[config.mk]
export PLATFORM = ihp-sg13g2
export DESIGN_NAME = rhd_spi_frame_master_flat
export DESIGN_NICKNAME = d
export VERILOG_FILES = /design/src/rtl/rhd_spi_frame_master_if.sv /design/src/rtl/rhd_spi_frame_master.sv /design/src/flat_wrapper.sv
export SDC_FILE = /design/constraint.sdc
export NUM_CORES = 1
export LEC_CHECK = 0
export ABC_AREA = 1
export BUFFER_PORTS_ARGS = -buffer_cell sg13g2_buf_2
export CAP_MARGIN = 20
export CORE_MARGIN = 20
export CORE_UTILIZATION = 49
export CTS_BUF_LIST = sg13g2_buf_4
export DETAILED_ROUTE_END_ITERATION = 8
export MAX_ROUTING_LAYER = Metal4
export PLACE_DENSITY_LB_ADDON = 0.2
export SETUP_SLACK_MARGIN = 0.4
export SLEW_MARGIN = 10
export SYNTH_ARGS = -nofsm -noshare
export SYNTH_HDL_FRONTEND = slang
export SYNTH_SLANG_ARGS = --single-unit
[constraint.sdc]
create_clock -name dataclk -period 1.6 [get_ports dataclk]
set_input_delay 0.32 -clock dataclk [delete_from_list [all_inputs] [get_ports dataclk]]
set_output_delay 0.32 -clock dataclk [all_outputs]
set_load 0.01 [all_outputs]
[src/rtl/rhd_spi_frame_master_if.sv]
// Bus bundle for rhd_spi_frame_master: command handshake, SPI pins, MISO lines and capture vectors.
// Handshake: a command transfers on a rising edge where cmd_valid && cmd_ready; cmd is sampled only then.
interface rhd_spi_frame_master_if;
  logic [15:0] cmd;
  logic        cmd_valid;
  logic        cmd_ready;
  logic        cs_n;
  logic        sclk;
  logic        mosi;
  logic        miso1;
  logic        miso2;
  logic [73:0] miso4x_1;
  logic [73:0] miso4x_2;
  logic        miso4x_valid;
  logic        frame_busy;

  modport master (
    output cmd, cmd_valid, miso1, miso2,
    input  cmd_ready, cs_n, sclk, mosi, miso4x_1, miso4x_2, miso4x_valid, frame_busy
  );

  modport slave (
    input  cmd, cmd_valid, miso1, miso2,
    output cmd_ready, cs_n, sclk, mosi, miso4x_1, miso4x_2, miso4x_valid, frame_busy
  );
endinterface

[src/rtl/rhd_spi_frame_master.sv]
// RHD2000 SPI frame master: one 16-bit MOSI command per frame plus 4x-oversampled MISO capture.
// Optional SPI_MISO_SYNC_EN adds a 2-flop synchronizer ahead of the MISO input register.
module rhd_spi_frame_master #(
  parameter int FRAME_TICKS = 80
) (
  input logic                    dataclk,
  input logic                    reset,
  rhd_spi_frame_master_if.slave  bus
);
  localparam logic [7:0] LAST_TICK = 8'(FRAME_TICKS - 1);

  typedef enum logic {IDLE = 1'b0, FRAME = 1'b1} state_t;

  state_t      state;
  state_t      next_state;
  logic [7:0]  tick;
  logic [7:0]  next_tick;
  logic [15:0] cmd_q;
  logic [15:0] next_cmd;
  logic [3:0]  bit_idx;
  logic        next_win;
  logic        accept;
  logic        miso1_r;
  logic        miso2_r;
  logic [73:0] shift_1;
  logic [73:0] shift_2;

`ifdef SPI_MISO_SYNC_EN
  logic [1:0] sync_1;
  logic [1:0] sync_2;

  always_ff @(posedge dataclk) begin
    sync_1  <= {sync_1[0], bus.miso1};
    sync_2  <= {sync_2[0], bus.miso2};
    miso1_r <= sync_1[1];
    miso2_r <= sync_2[1];
  end
`else
  always_ff @(posedge dataclk) begin
    miso1_r <= bus.miso1;
    miso2_r <= bus.miso2;
  end
`endif

  // Outputs are registered from the next tick so pin values for tick t show while tick==t.
  always_comb begin
    accept     = bus.cmd_valid && bus.cmd_ready;
    next_state = state;
    next_tick  = tick;
    next_cmd   = cmd_q;
    if (accept) begin
      next_state = FRAME;
      next_tick  = 8'd0;
      next_cmd   = bus.cmd;
    end else if (state == FRAME) begin
      if (tick == LAST_TICK) next_state = IDLE;
      else                   next_tick  = tick + 8'd1;
    end
    bit_idx  = 4'((next_tick - 8'd4) >> 2);
    next_win = (next_state == FRAME) && (next_tick >= 8'd4) && (next_tick < 8'd68);
  end

  always_ff @(posedge dataclk) begin
    if (reset) begin
      state            <= IDLE;
      tick             <= 8'd0;
      cmd_q            <= 16'd0;
      bus.cs_n         <= 1'b1;
      bus.sclk         <= 1'b0;
      bus.mosi         <= 1'b0;
      bus.cmd_ready    <= 1'b1;
      bus.frame_busy   <= 1'b0;
      bus.miso4x_1     <= '0;
      bus.miso4x_2     <= '0;
      bus.miso4x_valid <= 1'b0;
      shift_1          <= '0;
      shift_2          <= '0;
    end else begin
      state          <= next_state;
      tick           <= next_tick;
      cmd_q          <= next_cmd;
      bus.cs_n       <= !((next_state == FRAME) && (next_tick < 8'd68));
      bus.sclk       <= next_win && next_tick[1];
      bus.mosi       <= next_win && next_cmd[4'd15 - bit_idx];
      bus.cmd_ready  <= (next_state == IDLE) || (next_tick == LAST_TICK);
      bus.frame_busy <= (next_state == FRAME);
      bus.miso4x_valid <= 1'b0;
      // Shift in MSB-side so the first sample (tick 4) ends at index 0 after 74 shifts.
      if (state == FRAME && tick >= 8'd4 && tick <= 8'd77) begin
        shift_1 <= {miso1_r, shift_1[73:1]};
        shift_2 <= {miso2_r, shift_2[73:1]};
      end
      // Publishing on the last shift lands the pulse on tick 78, or on the next frame's tick 0 when FRAME_TICKS=78.
      if (state == FRAME && tick == 8'd77) begin
        bus.miso4x_1     <= {miso1_r, shift_1[73:1]};
        bus.miso4x_2     <= {miso2_r, shift_2[73:1]};
        bus.miso4x_valid <= 1'b1;
      end
    end
  end
endmodule

[src/flat_wrapper.sv]
// flat-port wrapper written by rule: the top's interface ports become plain ports
module rhd_spi_frame_master_flat 
#(
  parameter int FRAME_TICKS = 80
)
  (dataclk, reset, bus_cmd, bus_cmd_valid, bus_miso1, bus_miso2, bus_cmd_ready, bus_cs_n, bus_sclk, bus_mosi, bus_miso4x_1, bus_miso4x_2, bus_miso4x_valid, bus_frame_busy);
  rhd_spi_frame_master_if bus_i ();
  input logic dataclk;
  input logic reset;
  input wire logic [$bits(bus_i.cmd)-1:0] bus_cmd;
  input wire logic [$bits(bus_i.cmd_valid)-1:0] bus_cmd_valid;
  input wire logic [$bits(bus_i.miso1)-1:0] bus_miso1;
  input wire logic [$bits(bus_i.miso2)-1:0] bus_miso2;
  output wire logic [$bits(bus_i.cmd_ready)-1:0] bus_cmd_ready;
  output wire logic [$bits(bus_i.cs_n)-1:0] bus_cs_n;
  output wire logic [$bits(bus_i.sclk)-1:0] bus_sclk;
  output wire logic [$bits(bus_i.mosi)-1:0] bus_mosi;
  output wire logic [$bits(bus_i.miso4x_1)-1:0] bus_miso4x_1;
  output wire logic [$bits(bus_i.miso4x_2)-1:0] bus_miso4x_2;
  output wire logic [$bits(bus_i.miso4x_valid)-1:0] bus_miso4x_valid;
  output wire logic [$bits(bus_i.frame_busy)-1:0] bus_frame_busy;
  assign bus_i.cmd = bus_cmd;
  assign bus_i.cmd_valid = bus_cmd_valid;
  assign bus_i.miso1 = bus_miso1;
  assign bus_i.miso2 = bus_miso2;
  assign bus_cmd_ready = bus_i.cmd_ready;
  assign bus_cs_n = bus_i.cs_n;
  assign bus_sclk = bus_i.sclk;
  assign bus_mosi = bus_i.mosi;
  assign bus_miso4x_1 = bus_i.miso4x_1;
  assign bus_miso4x_2 = bus_i.miso4x_2;
  assign bus_miso4x_valid = bus_i.miso4x_valid;
  assign bus_frame_busy = bus_i.frame_busy;
  rhd_spi_frame_master #(.FRAME_TICKS(FRAME_TICKS)) u_core (.dataclk(dataclk), .reset(reset), .bus(bus_i));
endmodule
==> summary.md, run 1 <==
| Metric | Value |
|---|---|
| Clock tree buffer depth | `3` |
| Fraction of layout cells with a size suffix above 1 | `0.2068` |
| First-pass GRT wire length | `roughly 75 mm` |
| Max VDD drop | `about 7 mV` |
| Critical Path RT | `1890 ps` |
| Drt drc | `0` |
| CP arrival | `~1800 ps` |
| Min-Delay Path Class | `primary input to register` |
| DR vias/cell | `~5` |
| Die Width | `around 270 um` |
| Crit path cell chain | `nor3_2 -> nand3_1 -> nor2_2 -> buf_1 -> nand3_1 -> buf_4 -> buf_16 -> buf_16 -> buf_16 -> buf_16 -> o21ai_1 -> a21oi_1` |
| Yosys top cell by area | `dfrbpq_1` |
| FP Rows | `59` |
| Root buf cell | `buf_4` |
| Antenna violation net count after detailed routing | `0` |
| Finished Layout Cells | `2,263` |
| Gr usage total | `0.1170` |
| Tmin final | `roughly 1500 ps` |
| Dpl hpwl | `approximately 33 mm` |
| Deepest level of the CTS H-tree | `4` |
| Final setup vio count | `0` |
| # Taps | `0` |
| ANT cells | `0` |
| Crit path kind | `register to register` |
| Place WS | `46.35 ps` |
| WHS Endpoint | `u_core.tick[3]$_SDFF_PP0_` |
| Clock Sinks | `roughly 330` |
| IO Count | `around 180` |
| DP Area | `approximately 30,000 um2` |
| Routability Congestion | `between 0.6 and 0.7` |
| WHS | `~93 ps` |
| Syn-to-layout area delta | `36.98%` |
| CTS buffer count | `74` |
| WL final | `roughly 48 mm` |
| Static leakage | `between 1000 and 1500 nW` |
| Max FO, Critical Path | `6` |
| Register area share after synthesis | `0.6270` |
| RR Endpoint | `u_core.bus.miso4x_1[18]$_SDFFE_PP0P_` |
| Power per standard cell area | `between 400 and 500 nW/um2` |
| Final design instance area without fill | `between 30,000 and 40,000 um2` |
| Worst hold start | `reset` |
| Ys flop type | `dfrbpq_1` |
| Share of the synthesized area in the top cell type | `0.6270` |
| Ys Warns | `1` |
| Routed via count | `between 10,000 and 15,000` |
| Ranking of synthesized cells by area | `dfrbpq_1 63%, o21ai_1 11%, a21oi_1 11%` |
| Power, Total | `between 15 and 20 mW` |
| Post-synthesis area per instance | `between 15 and 20 um2` |
| Avg WL per Cell | `21.01 um` |
| Post-Syn Area | `about 25,000 um2` |
| Failing checks | `fanout limit` |
| Crit start category | `register` |
| Core area | `roughly 50,000 um2` |
| Worst relative slew slack | `0.9226` |
| FF-to-FF path depth | `12` |
| RSZ-0062 raised after global routing | `true` |
| Nets@finish | `between 2,000 and 2,500` |
| Post-Syn Instances | `approximately 1,500` |
| Slew @ Worst Pin | `between 150 and 200 ps` |
| Slowest-stage cell, CP | `dfrbpq_2` |
| Worst setup margin | `100.5 ps` |
| Tcrit/Tclk final | `0.9372` |
| Pins over their fanout limit | `1` |
| Final Hold Fails | `0` |
| Max-cap viol count | `0` |
| Initial Util | `0.5020` |
| Clk slew on worst S/H paths | `roughly 50 ps` |
| Fmax | `666.9 MHz` |
| Slew Viols, Final | `0` |
| Final core utilization | `0.6876` |
| CP Capture Type | `register` |
| Initial antenna violation count | `0` |
| Crit path max-delay family | `buffers and inverters` |
| Die H | `roughly 270 um` |
| Largest net degree at the start of global routing | `17` |
| Port bufs | `about 170` |
| Status | `complete, but fails checks` |
| Vias in the first global route | `approximately 12,000` |
| Setup_tns | `0 ps` |
| Slowest stage delay, CP | `210 ps` |
| CTS tree | `built` |
| CP bufs+invs | `6` |
| DR iter-0 viols | `588` |
| Initial DRT Pass Iterations | `5` |
| Reg-to-reg startpoint | `u_core.tick[7]$_SDFF_PP0_` |
| Yosys cell types | `25` |
| Gr ovfl total | `0` |
| R2r setup slk | `about 100 ps` |
| Hold path depth | `2` |
| Clock Latency Late Sink | `430 ps` |
| Most used cell, CP | `buf_16` |
| Yosys reg bits | `~330` |
| Final setup skew | `around 23 ps` |
| Placed cell count | `2,089` |
| Die area | `about 70,000 um2` |
worst max-delay path by stage:
stage | slack [ps] | end | from | depth (start not counted)
global route | -8 | u_core.bus.mosi$_SDFF_PP0_ | u_core.tick[7]$_SDFF_PP0_ | 13
finish | 100 | u_core.bus.miso4x_1[18]$_SDFFE_PP0P_ | u_core.tick[7]$_SDFF_PP0_ | 12
CTS | 230 | u_core.shift_1[17]$_SDFFE_PP0P_ | u_core.tick[4]$_SDFF_PP0_ | 11
floorplan | 290 | u_core.bus.mosi$_SDFF_PP0_ | u_core.bus.frame_busy$_SDFF_PP0_ | 12
global placement | 150 | u_core.bus.miso4x_2[27]$_SDFFE_PP0P_ | u_core.tick[5]$_SDFF_PP0_ | 9
detailed placement | 50 | u_core.shift_2[51]$_SDFFE_PP0P_ | u_core.tick[7]$_SDFF_PP0_ | 12
cell usage after synthesis, types with 5 or more instances:
cell,number
a21oi_1,299
buf_1,47
buf_2,41
buf_4,18
dfrbpq_1,326
inv_1,309
nand2_1,32
nand2b_1,24
nand3_1,18
nor2_1,47
nor3_1,5
o21ai_1,314
kinds of logic after synthesis:
logic type,after synthesis,share of synthesized area
AO/OA/AOI/OAI,614,0.2188
buffers and inverters,419,0.1073
flip-flops,326,0.6270
AND/OR/NAND/NOR,141,0.04587
multiplexers,1,0.0007123
other,1,0.0002849
power breakdown:
group | internal, mW | switching [mW] | total [mW]
combinational | 0.149 | 0.315 | 0.464
sequential | 11.0 | 0.0103 | 11.0
clock | 1.90 | 1.97 | 3.88
total | 13.1 | 2.30 | 15.4
layout make-up:
cell class | instances | area, um2
Sequential cell | 326 | 15980
Fill cell | 2371 | 15850
Multi-Input combinational cell | 756 | 6940
Timing Repair Buffer | 442 | 6599
Tie cell | 326 | 2366
Inverter | 310 | 1695
Clock buffer | 81 | 1176
Clock inverter | 22 | 132.5
per-layer routing:
| metal | wire length, um | up-vias | track usage |
|---|---|---|---|
| Metal1 | - | 6299 | - |
| Metal2 | 26790 | 5031 | 0.2160 |
| Metal3 | 19770 | 193 | 0.1306 |
| Metal4 | 986 | 0 | 0.0005365 |
| Metal5 | 0 | - | - |
worst register-to-register path: stages (launching register included):
cell	delay, ps
dfrbpq_2	210
nor3_2	130
nand3_1	150
nor2_2	120
buf_1	90
nand3_1	70
buf_4	110
buf_16	90
buf_16	80
buf_16	70
buf_16	70
o21ai_1	100
a21oi_1	60
cells in the final DEF, fill, tap and decap left out, types with 2 or more instances in the layout:
cell type and count:
a21oi_1 280, a21oi_2 19, buf_1 115, buf_16 63, buf_2 214, buf_4 103, buf_8 26, dfrbpq_1 319
dfrbpq_2 7, dlygate4sd3_1 2, inv_1 323, inv_2 8, nand2_1 21, nand2_2 15, nand2b_1 24, nand3_1 18
nand4_1 3, nor2_1 41, nor2_2 8, nor2b_1 2, nor3_1 3, nor3_2 3, o21ai_1 314, tiehi 326
repair_timing:
item,4_1_cts,5_1_grt
hold buffers,2,0
setup buffers,57,12
pin swaps,76,78
endpoints found under the hold margin,2,0
endpoints found under the setup margin,299,305
gates resized for setup,298,35
state kept, by name (all words and copies together) (netlist names):
register                 flops
u_core.bus.miso4x_1         74
u_core.bus.miso4x_valid      1
u_core.shift_1              73
u_core.bus.miso4x_2         74
u_core.shift_2              73
u_core.bus.frame_busy        1
u_core.bus.sclk              1
u_core.bus.cs_n              1
u_core.miso1_r               1
u_core.miso2_r               1
u_core.tick                  8
u_core.cmd_q                16
u_core.bus.cmd_ready         1
u_core.bus.mosi              1
(Power assumes the default switching activity.)
==> run 2, diff against run 1 <==
--- a/config.mk
+++ b/config.mk
@@ -10,7 +10,7 @@
 export CAP_MARGIN = 20
 export CORE_MARGIN = 20
 export CORE_UTILIZATION = 49
-export CTS_BUF_LIST = sg13g2_buf_4
+export CTS_BUF_LIST = sg13g2_buf_8
 export DETAILED_ROUTE_END_ITERATION = 8
 export MAX_ROUTING_LAYER = Metal4
 export PLACE_DENSITY_LB_ADDON = 0.2
==> summary.md, run 2 (synthesis results as in run 1) <==
| Metric | Value |
|---|---|
| RR Endpoint | `u_core.bus.cmd_ready$_SDFF_PP1_ (was u_core.bus.miso4x_1[18]$_SDFFE_PP0P_)` |
| Final setup vio count | `0 (unchanged)` |
| DR vias/cell | `5.187 (was 5.092)` |
| Crit path max-delay family | `simple AND/OR/NAND/NOR gates (was buffers and inverters)` |
| Initial antenna violation count | `0 (unchanged)` |
| Vias in the first global route | `11,682 (was 11,886)` |
| DR iter-0 viols | `571 (was 588)` |
| Die H | `268 um (unchanged)` |
| Largest net degree at the start of global routing | `9 (was 17)` |
| Initial Util | `0.5020 (unchanged)` |
| Sequential power share | `0.685 (was 0.718)` |
| Gr usage total | `0.1156 (was 0.1170)` |
| Reg-to-reg startpoint | `u_core.tick[7]$_SDFF_PP0_ (unchanged)` |
| Critical Path RT | `1780 ps (was 1890 ps)` |
| Final setup skew | `11.50 ps (was 22.96 ps)` |
| Status | `finished clean (was complete, but fails checks)` |
| Pins over their fanout limit | `0 (was 1)` |
| ANT cells | `0 (unchanged)` |
| Power Internal | `13.83 mW (was 13.09 mW)` |
| Initial DRT Pass Iterations | `4 (was 5)` |
| Clock share of power | `0.286 (was 0.252)` |
| Static leakage | `1228 nW (was 1225 nW)` |
| Crit path kind | `register to register (unchanged)` |
| Syn-to-layout area delta | `38.61% (was 36.98%)` |
| Worst setup margin | `73.80 ps (was 100.5 ps)` |
| Deepest level of the CTS H-tree | `3 (was 4)` |
| FF-to-FF path depth | `13 (was 12)` |
| Finished Layout Cells | `2,223 (was 2,263)` |
| Fraction of layout cells with a size suffix above 1 | `0.2015 (was 0.2068)` |
| CP arrival | `1700 ps (was 1790 ps)` |
| WL final | `48.03 mm (was 47.55 mm)` |
| Place WS | `46.35 ps (unchanged)` |
| R2r setup slk | `70 ps (was 100 ps)` |
| Gr ovfl total | `0 (unchanged)` |
| Placed cell count | `2,089 (unchanged)` |
| Hold path depth | `1 (was 2)` |
| FP Rows | `59 (unchanged)` |
| CTS buffer count | `50 (was 74)` |
| CP Capture Type | `register (unchanged)` |
| Crit path cell chain | `nor3_2 -> nand3_1 -> buf_4 -> nor2_2 -> buf_1 -> buf_1 -> buf_1 -> buf_1 -> buf_2 -> nand2_2 -> a21o_1 -> nor3_2 -> nand2b_1 (was nor3_2 -> nand3_1 -> nor2_2 -> buf_1 -> nand3_1 -> buf_4 -> buf_16 -> buf_16 -> buf_16 -> buf_16 -> o21ai_1 -> a21oi_1)` |
| Nets@finish | `2,237 (was 2,257)` |
| Most used cell, CP | `buf_1 (was buf_16)` |
| Antenna violation net count after detailed routing | `0 (unchanged)` |
| Max-cap viol count | `0 (unchanged)` |
| Slowest stage delay, CP | `200 ps (was 210 ps)` |
| IO Count | `175 (unchanged)` |
| Final Hold Fails | `0 (unchanged)` |
| WHS Endpoint | `u_core.miso1_r$_DFF_P_ (was u_core.tick[3]$_SDFF_PP0_)` |
| CTS tree | `built (unchanged)` |
| Tmin final | `1526 ps (was 1500 ps)` |
| Sw frac | `0.1441 (was 0.1494)` |
| Die area | `71,820 um2 (unchanged)` |
| Drt drc | `0 (unchanged)` |
| Routed via count | `11,530 (was 11,523)` |
| First-pass GRT wire length | `74.10 mm (was 74.54 mm)` |
| Max FO, Critical Path | `3 (was 6)` |
| Worst relative slew slack | `0.9236 (was 0.9226)` |
| Clock tree buffer depth | `3 (unchanged)` |
| CP bufs+invs | `6 (unchanged)` |
| Biggest regs | `u_core.bus.miso4x_1: 74 flops, u_core.bus.miso4x_2: 74 flops (unchanged)` |
| Final design instance area without fill | `35,310 um2 (was 34,890 um2)` |
| Setup_tns | `0 ps (unchanged)` |
| Clock Sinks | `326 (unchanged)` |
| Dpl hpwl | `33.49 mm (unchanged)` |
| Avg WL per Cell | `21.61 um (was 21.01 um)` |
| Comb pwr share | `0.029 (was 0.030)` |
| Clk slew on worst S/H paths | `30 ps (was 50 ps)` |
| Routability Congestion | `0.6406 (unchanged)` |
| Tcrit/Tclk final | `0.9539 (was 0.9372)` |
| Max VDD drop | `10.67 mV (was 7.010 mV)` |
| Port bufs | `174 (unchanged)` |
| Clock Latency Late Sink | `290 ps (was 430 ps)` |
| Core area | `50,740 um2 (unchanged)` |
| CTS hold repair buffers | `0 (was 2)` |
| # Taps | `0 (unchanged)` |
| Die Width | `268 um (unchanged)` |
| Slowest-stage cell, CP | `dfrbpq_2 (unchanged)` |
| Slew Viols, Final | `0 (unchanged)` |
| Root buf cell | `buf_8 (was buf_4)` |
| Worst hold start | `bus_miso1 (was reset)` |
| Crit start category | `register (unchanged)` |
| Power per standard cell area | `457.8 nW/um2 (was 440.9 nW/um2)` |
| RSZ-0062 raised after global routing | `true (unchanged)` |
| Min-Delay Path Class | `primary input to register (unchanged)` |
| Slew @ Worst Pin | `191.7 ps (was 194.1 ps)` |
| Commonest non-fill, non-tap cells in the layout | `326 x tiehi, 319 x dfrbpq_1, 314 x o21ai_1 (was 326 x tiehi, 323 x inv_1, 319 x dfrbpq_1)` |
| Fmax | `655.2 MHz (was 666.9 MHz)` |
| DP Area | `30,070 um2 (unchanged)` |
| Commonest non-fill, non-tap cell in the layout | `tiehi (unchanged)` |
| Psw | `2.330 mW (was 2.298 mW)` |
run 2: worst max path at each step:
stage | start | to | cells past startpoint
2_1_floorplan | u_core.bus.frame_busy$_SDFF_PP0_ | u_core.bus.mosi$_SDFF_PP0_ | 12
3_3_place_gp | u_core.tick[5]$_SDFF_PP0_ | u_core.bus.miso4x_2[27]$_SDFFE_PP0P_ | 9
3_5_place_dp | u_core.tick[7]$_SDFF_PP0_ | u_core.shift_2[51]$_SDFFE_PP0P_ | 12
4_1_cts | u_core.tick[4]$_SDFF_PP0_ | u_core.shift_1[17]$_SDFFE_PP0P_ | 11
5_1_grt | u_core.tick[7]$_SDFF_PP0_ | u_core.bus.cmd_ready$_SDFF_PP1_ | 13
6_report | u_core.tick[7]$_SDFF_PP0_ | u_core.bus.cmd_ready$_SDFF_PP1_ | 13
run 2: worst reg2reg max path: cells and delay by family (launching register included):
kind | cells | stage delay, ps
buffers and inverters | 6 | 490
DFF | 1 | 200
and+or+nand+nor | 6 | 570
AOI/OAI and AO/OA | 1 | 140
run 2: power by group through the flow:
stage / Combinational, mW / Clock, mW / Sequential, mW
after floorplan: 0.301 / 0 / 11.2
after global placement: 0.417 / 0 / 11.2
after detailed placement: 0.421 / 0 / 11.2
after CTS: 0.433 / 4.70 / 11.1
after global routing: 0.525 / 4.99 / 11.1
final: 0.461 / 4.63 / 11.1
run 2: repair_timing:
action	in CTS	in global routing
pin swaps	75	74
resized for setup	302	56
endpoints found under the setup margin	299	305
setup buffers	55	20
run 2: routing by layer:
layer,routed length [um],vias up,global-route usage,share of wire
Metal1,-,6246,-,-
Metal2,27210,5086,0.2166,0.57
Metal3,19670,198,0.1272,0.41
Metal4,1154,0,0,0.024
Metal5,0,-,-,0
run 2: stage by stage:
step                utilization  hold slack [ps]  power (mW)
detailed placement       0.5926            276.8       11.61
global placement         0.5923            275.9       11.60
global route             0.6958            68.10       16.58
finish                   0.6958            117.9       16.16
floorplan                     -            267.5       11.48
CTS                      0.6789            87.73       16.21
run 2: cell type report:
type / count / area, um2
repair buffers: 446 / 6971
inverters: 310 / 1693
clock buffers: 57 / 1344
multi-input cells: 756 / 6940
flip-flops and latches: 326 / 15980
clock inverters: 2 / 10.89
tie cells: 326 / 2366
fillers: 2308 / 15430
==> run 3, diff against run 2 <==
--- a/config.mk
+++ b/config.mk
@@ -14,6 +14,7 @@
 export DETAILED_ROUTE_END_ITERATION = 8
 export MAX_ROUTING_LAYER = Metal4
 export PLACE_DENSITY_LB_ADDON = 0.2
+export RECOVER_POWER = 50
 export SETUP_SLACK_MARGIN = 0.4
 export SLEW_MARGIN = 10
 export SYNTH_ARGS = -nofsm -noshare
==> summary.md, run 3 (synthesis results as in run 1) <==
| Metric | Value |
|---|---|
| Status | `finished clean (unchanged)` |
| Max VDD drop | `10.50 mV (was 10.67 mV)` |
| Clk slew on worst S/H paths | `30 ps (about the same)` |
| Slew @ Worst Pin | `279.2 ps (was 191.7 ps)` |
| Critical Path RT | `1780 ps (about the same)` |
| WL final | `47.79 mm (was 48.03 mm)` |
| Min-Delay Path Class | `primary input to register (unchanged)` |
| # Taps | `0 (unchanged)` |
| Final setup skew | `10.74 ps (was 11.50 ps)` |
| Initial Util | `0.5020 (unchanged)` |
| Root buf cell | `buf_8 (unchanged)` |
| Sequential power share | `0.685 (about the same)` |
| ANT cells | `0 (unchanged)` |
| Dpl hpwl | `33.49 mm (unchanged)` |
| Pins over their fanout limit | `0 (unchanged)` |
| Routability Congestion | `0.6406 (unchanged)` |
| Biggest regs | `u_core.bus.miso4x_1: 74 flops, u_core.bus.miso4x_2: 74 flops (unchanged)` |
| R2r setup slk | `80 ps (was 70 ps)` |
| Commonest non-fill, non-tap cell in the layout | `tiehi (unchanged)` |
| First-pass GRT wire length | `74.10 mm (unchanged)` |
| CP Capture Type | `register (unchanged)` |
| Psw | `2.329 mW (was 2.330 mW)` |
| Core area | `50,740 um2 (unchanged)` |
| Commonest non-fill, non-tap cells in the layout | `326 x tiehi, 319 x dfrbpq_1, 314 x o21ai_1 (unchanged)` |
| Max FO, Critical Path | `3 (unchanged)` |
| Initial antenna violation count | `0 (unchanged)` |
| Clock share of power | `0.286 (about the same)` |
| CTS tree | `built (unchanged)` |
| CP bufs+invs | `6 (unchanged)` |
| Static leakage | `1221 nW (was 1228 nW)` |
| Crit path max-delay family | `simple AND/OR/NAND/NOR gates (unchanged)` |
| Slowest-stage cell, CP | `dfrbpq_2 (unchanged)` |
| Routed via count | `11,538 (was 11,530)` |
| CTS hold repair buffers | `0 (unchanged)` |
| Place WS | `46.35 ps (unchanged)` |
| Syn-to-layout area delta | `37.47% (was 38.61%)` |
| Final Hold Fails | `0 (unchanged)` |
| Metal2 Wirelength | `26.98 mm (was 27.21 mm)` |
| Drt drc | `0 (unchanged)` |
| Clock tree buffer depth | `3 (unchanged)` |
| RSZ-0062 raised after global routing | `true (unchanged)` |
| Placed cell count | `2,089 (unchanged)` |
| Gr ovfl total | `0 (unchanged)` |
| Tcrit/Tclk final | `0.9522 (was 0.9539)` |
| Hold path depth | `1 (unchanged)` |
| Slew Viols, Final | `0 (unchanged)` |
| Vias in the first global route | `11,682 (unchanged)` |
| WHS Endpoint | `u_core.miso1_r$_DFF_P_ (unchanged)` |
| Max-cap viol count | `0 (unchanged)` |
| Gr usage total | `0.1156 (unchanged)` |
| Die H | `268 um (unchanged)` |
| Crit path cell chain | `nor3_2 -> nand3_1 -> buf_4 -> nor2_2 -> buf_1 -> buf_1 -> buf_1 -> buf_1 -> buf_2 -> nand2_2 -> a21o_1 -> nor3_2 -> nand2b_1 (unchanged)` |
| DR WL Metal3 | `19.59 mm (was 19.67 mm)` |
| Sw frac | `0.1441 (about the same)` |
| Die Width | `268 um (unchanged)` |
| Avg WL per Cell | `21.50 um (was 21.61 um)` |
| CP arrival | `1700 ps (about the same)` |
| Reg-to-reg startpoint | `u_core.tick[7]$_SDFF_PP0_ (unchanged)` |
| Final design instance area without fill | `35,020 um2 (was 35,310 um2)` |
| Nets@finish | `2,237 (unchanged)` |
| Fraction of layout cells with a size suffix above 1 | `0.1309 (was 0.2015)` |
| IO Count | `175 (unchanged)` |
| DR iter-0 viols | `533 (was 571)` |
| Power Internal | `13.83 mW (about the same)` |
| Finished Layout Cells | `2,223 (unchanged)` |
| Port bufs | `174 (unchanged)` |
| CTS buffer count | `50 (unchanged)` |
| Worst setup margin | `76.45 ps (was 73.80 ps)` |
| Tmin final | `1524 ps (was 1526 ps)` |
| FP Rows | `59 (unchanged)` |
| FF-to-FF path depth | `13 (unchanged)` |
| RR Endpoint | `u_core.bus.cmd_ready$_SDFF_PP1_ (unchanged)` |
| Deepest level of the CTS H-tree | `3 (unchanged)` |
| Worst hold start | `bus_miso1 (unchanged)` |
| Crit start category | `register (unchanged)` |
| Fmax | `656.4 MHz (was 655.2 MHz)` |
| Initial DRT Pass Iterations | `4 (unchanged)` |
| Worst relative slew slack | `0.8886 (was 0.9236)` |
| Fillers | `2,391 (was 2,308)` |
| Final setup vio count | `0 (unchanged)` |
| Crit path kind | `register to register (unchanged)` |
| Clock Latency Late Sink | `300 ps (was 290 ps)` |
| Most used cell, CP | `buf_1 (unchanged)` |
| Power per standard cell area | `461.5 nW/um2 (was 457.8 nW/um2)` |
| Slowest stage delay, CP | `200 ps (about the same)` |
| DR vias/cell | `5.190 (was 5.187)` |
| DR WL Metal4 | `1.220 mm (was 1.154 mm)` |
| Largest net degree at the start of global routing | `9 (unchanged)` |
| Comb pwr share | `0.028 (was 0.029)` |
| Clock Sinks | `326 (unchanged)` |
| DP Area | `30,070 um2 (unchanged)` |
| Die area | `71,820 um2 (unchanged)` |
| Antenna violation net count after detailed routing | `0 (unchanged)` |
| Setup_tns | `0 ps (unchanged)` |
[run 3: changes by cell type in the layout (fill, tap and decap cells not counted)]
cell,previous run,this run
buf_1,110,265
buf_2,220,65
nand2_1,21,22
nand2_2,15,14
nor3_1,1,2
nor3_2,5,4
[run 3: worst max path at each step]
stage / slack [ps] / endpoint / cells after the start / start
6_report: 80 / u_core.bus.cmd_ready$_SDFF_PP1_ / 13 / u_core.tick[7]$_SDFF_PP0_
4_1_cts: 250 / u_core.shift_1[17]$_SDFFE_PP0P_ / 11 / u_core.tick[4]$_SDFF_PP0_
5_1_grt: -10 / u_core.bus.cmd_ready$_SDFF_PP1_ / 13 / u_core.tick[7]$_SDFF_PP0_
2_1_floorplan: 290 / u_core.bus.mosi$_SDFF_PP0_ / 12 / u_core.bus.frame_busy$_SDFF_PP0_
3_3_place_gp: 150 / u_core.bus.miso4x_2[27]$_SDFFE_PP0P_ / 9 / u_core.tick[5]$_SDFF_PP0_
3_5_place_dp: 50 / u_core.shift_2[51]$_SDFFE_PP0P_ / 12 / u_core.tick[7]$_SDFF_PP0_
[run 3: repair_timing]
item,4_1_cts,5_1_grt
setup buffers,55,20
endpoints found under the setup margin,299,305
gates resized for setup,302,56
pin swaps,75,74
[run 3: layer usage]
| metal | up-vias | GRT usage | part of all wire |
|---|---|---|---|
| Metal3 | 204 | 0.1272 | 0.41 |
| Metal2 | 5081 | 0.2166 | 0.56 |
| Metal1 | 6253 | - | - |
| Metal5 | - | - | 0 |
| Metal4 | 0 | 0 | 0.026 |
[run 3: layout make-up]
cell class                 instances  area, um2  area share
clock inverter                     2      10.89   0.0003109
clock buffer                      57       1344     0.03840
timing repair buffer             446       6690      0.1910
sequential                       326      15980      0.4564
inverter                         310       1693     0.04834
multi-input combinational        756       6929      0.1979
tie                              326       2366     0.06757
[run 3: metrics by stage]
stage	total power, mW	hold slack (ps)	util
after floorplan	11.48	267.5	-
after global placement	11.60	275.9	0.5923
after detailed placement	11.61	276.8	0.5926
after CTS	16.21	87.73	0.6789
after global routing	16.58	68.10	0.6901
final	16.16	115.7	0.6901
[run 3: worst reg2reg max path: stages (launching register included)]
cell      delay (ps)
dfrbpq_2         200
nor3_2           130
nand3_1          130
buf_4            110
nor2_2            90
buf_1             90
buf_1             70
buf_1             70
buf_1             70
buf_2             80
nand2_2           70
a21o_1           140
nor3_2            70
nand2b_1          80
[run 3: power by group through the flow]
stage | Combinational (mW) | Sequential, mW | Clock (mW)
floorplan | 0.301 | 11.2 | 0
global placement | 0.417 | 11.2 | 0
detailed placement | 0.421 | 11.2 | 0
CTS | 0.433 | 11.1 | 4.70
global route | 0.523 | 11.1 | 4.99
finish | 0.459 | 11.1 | 4.63
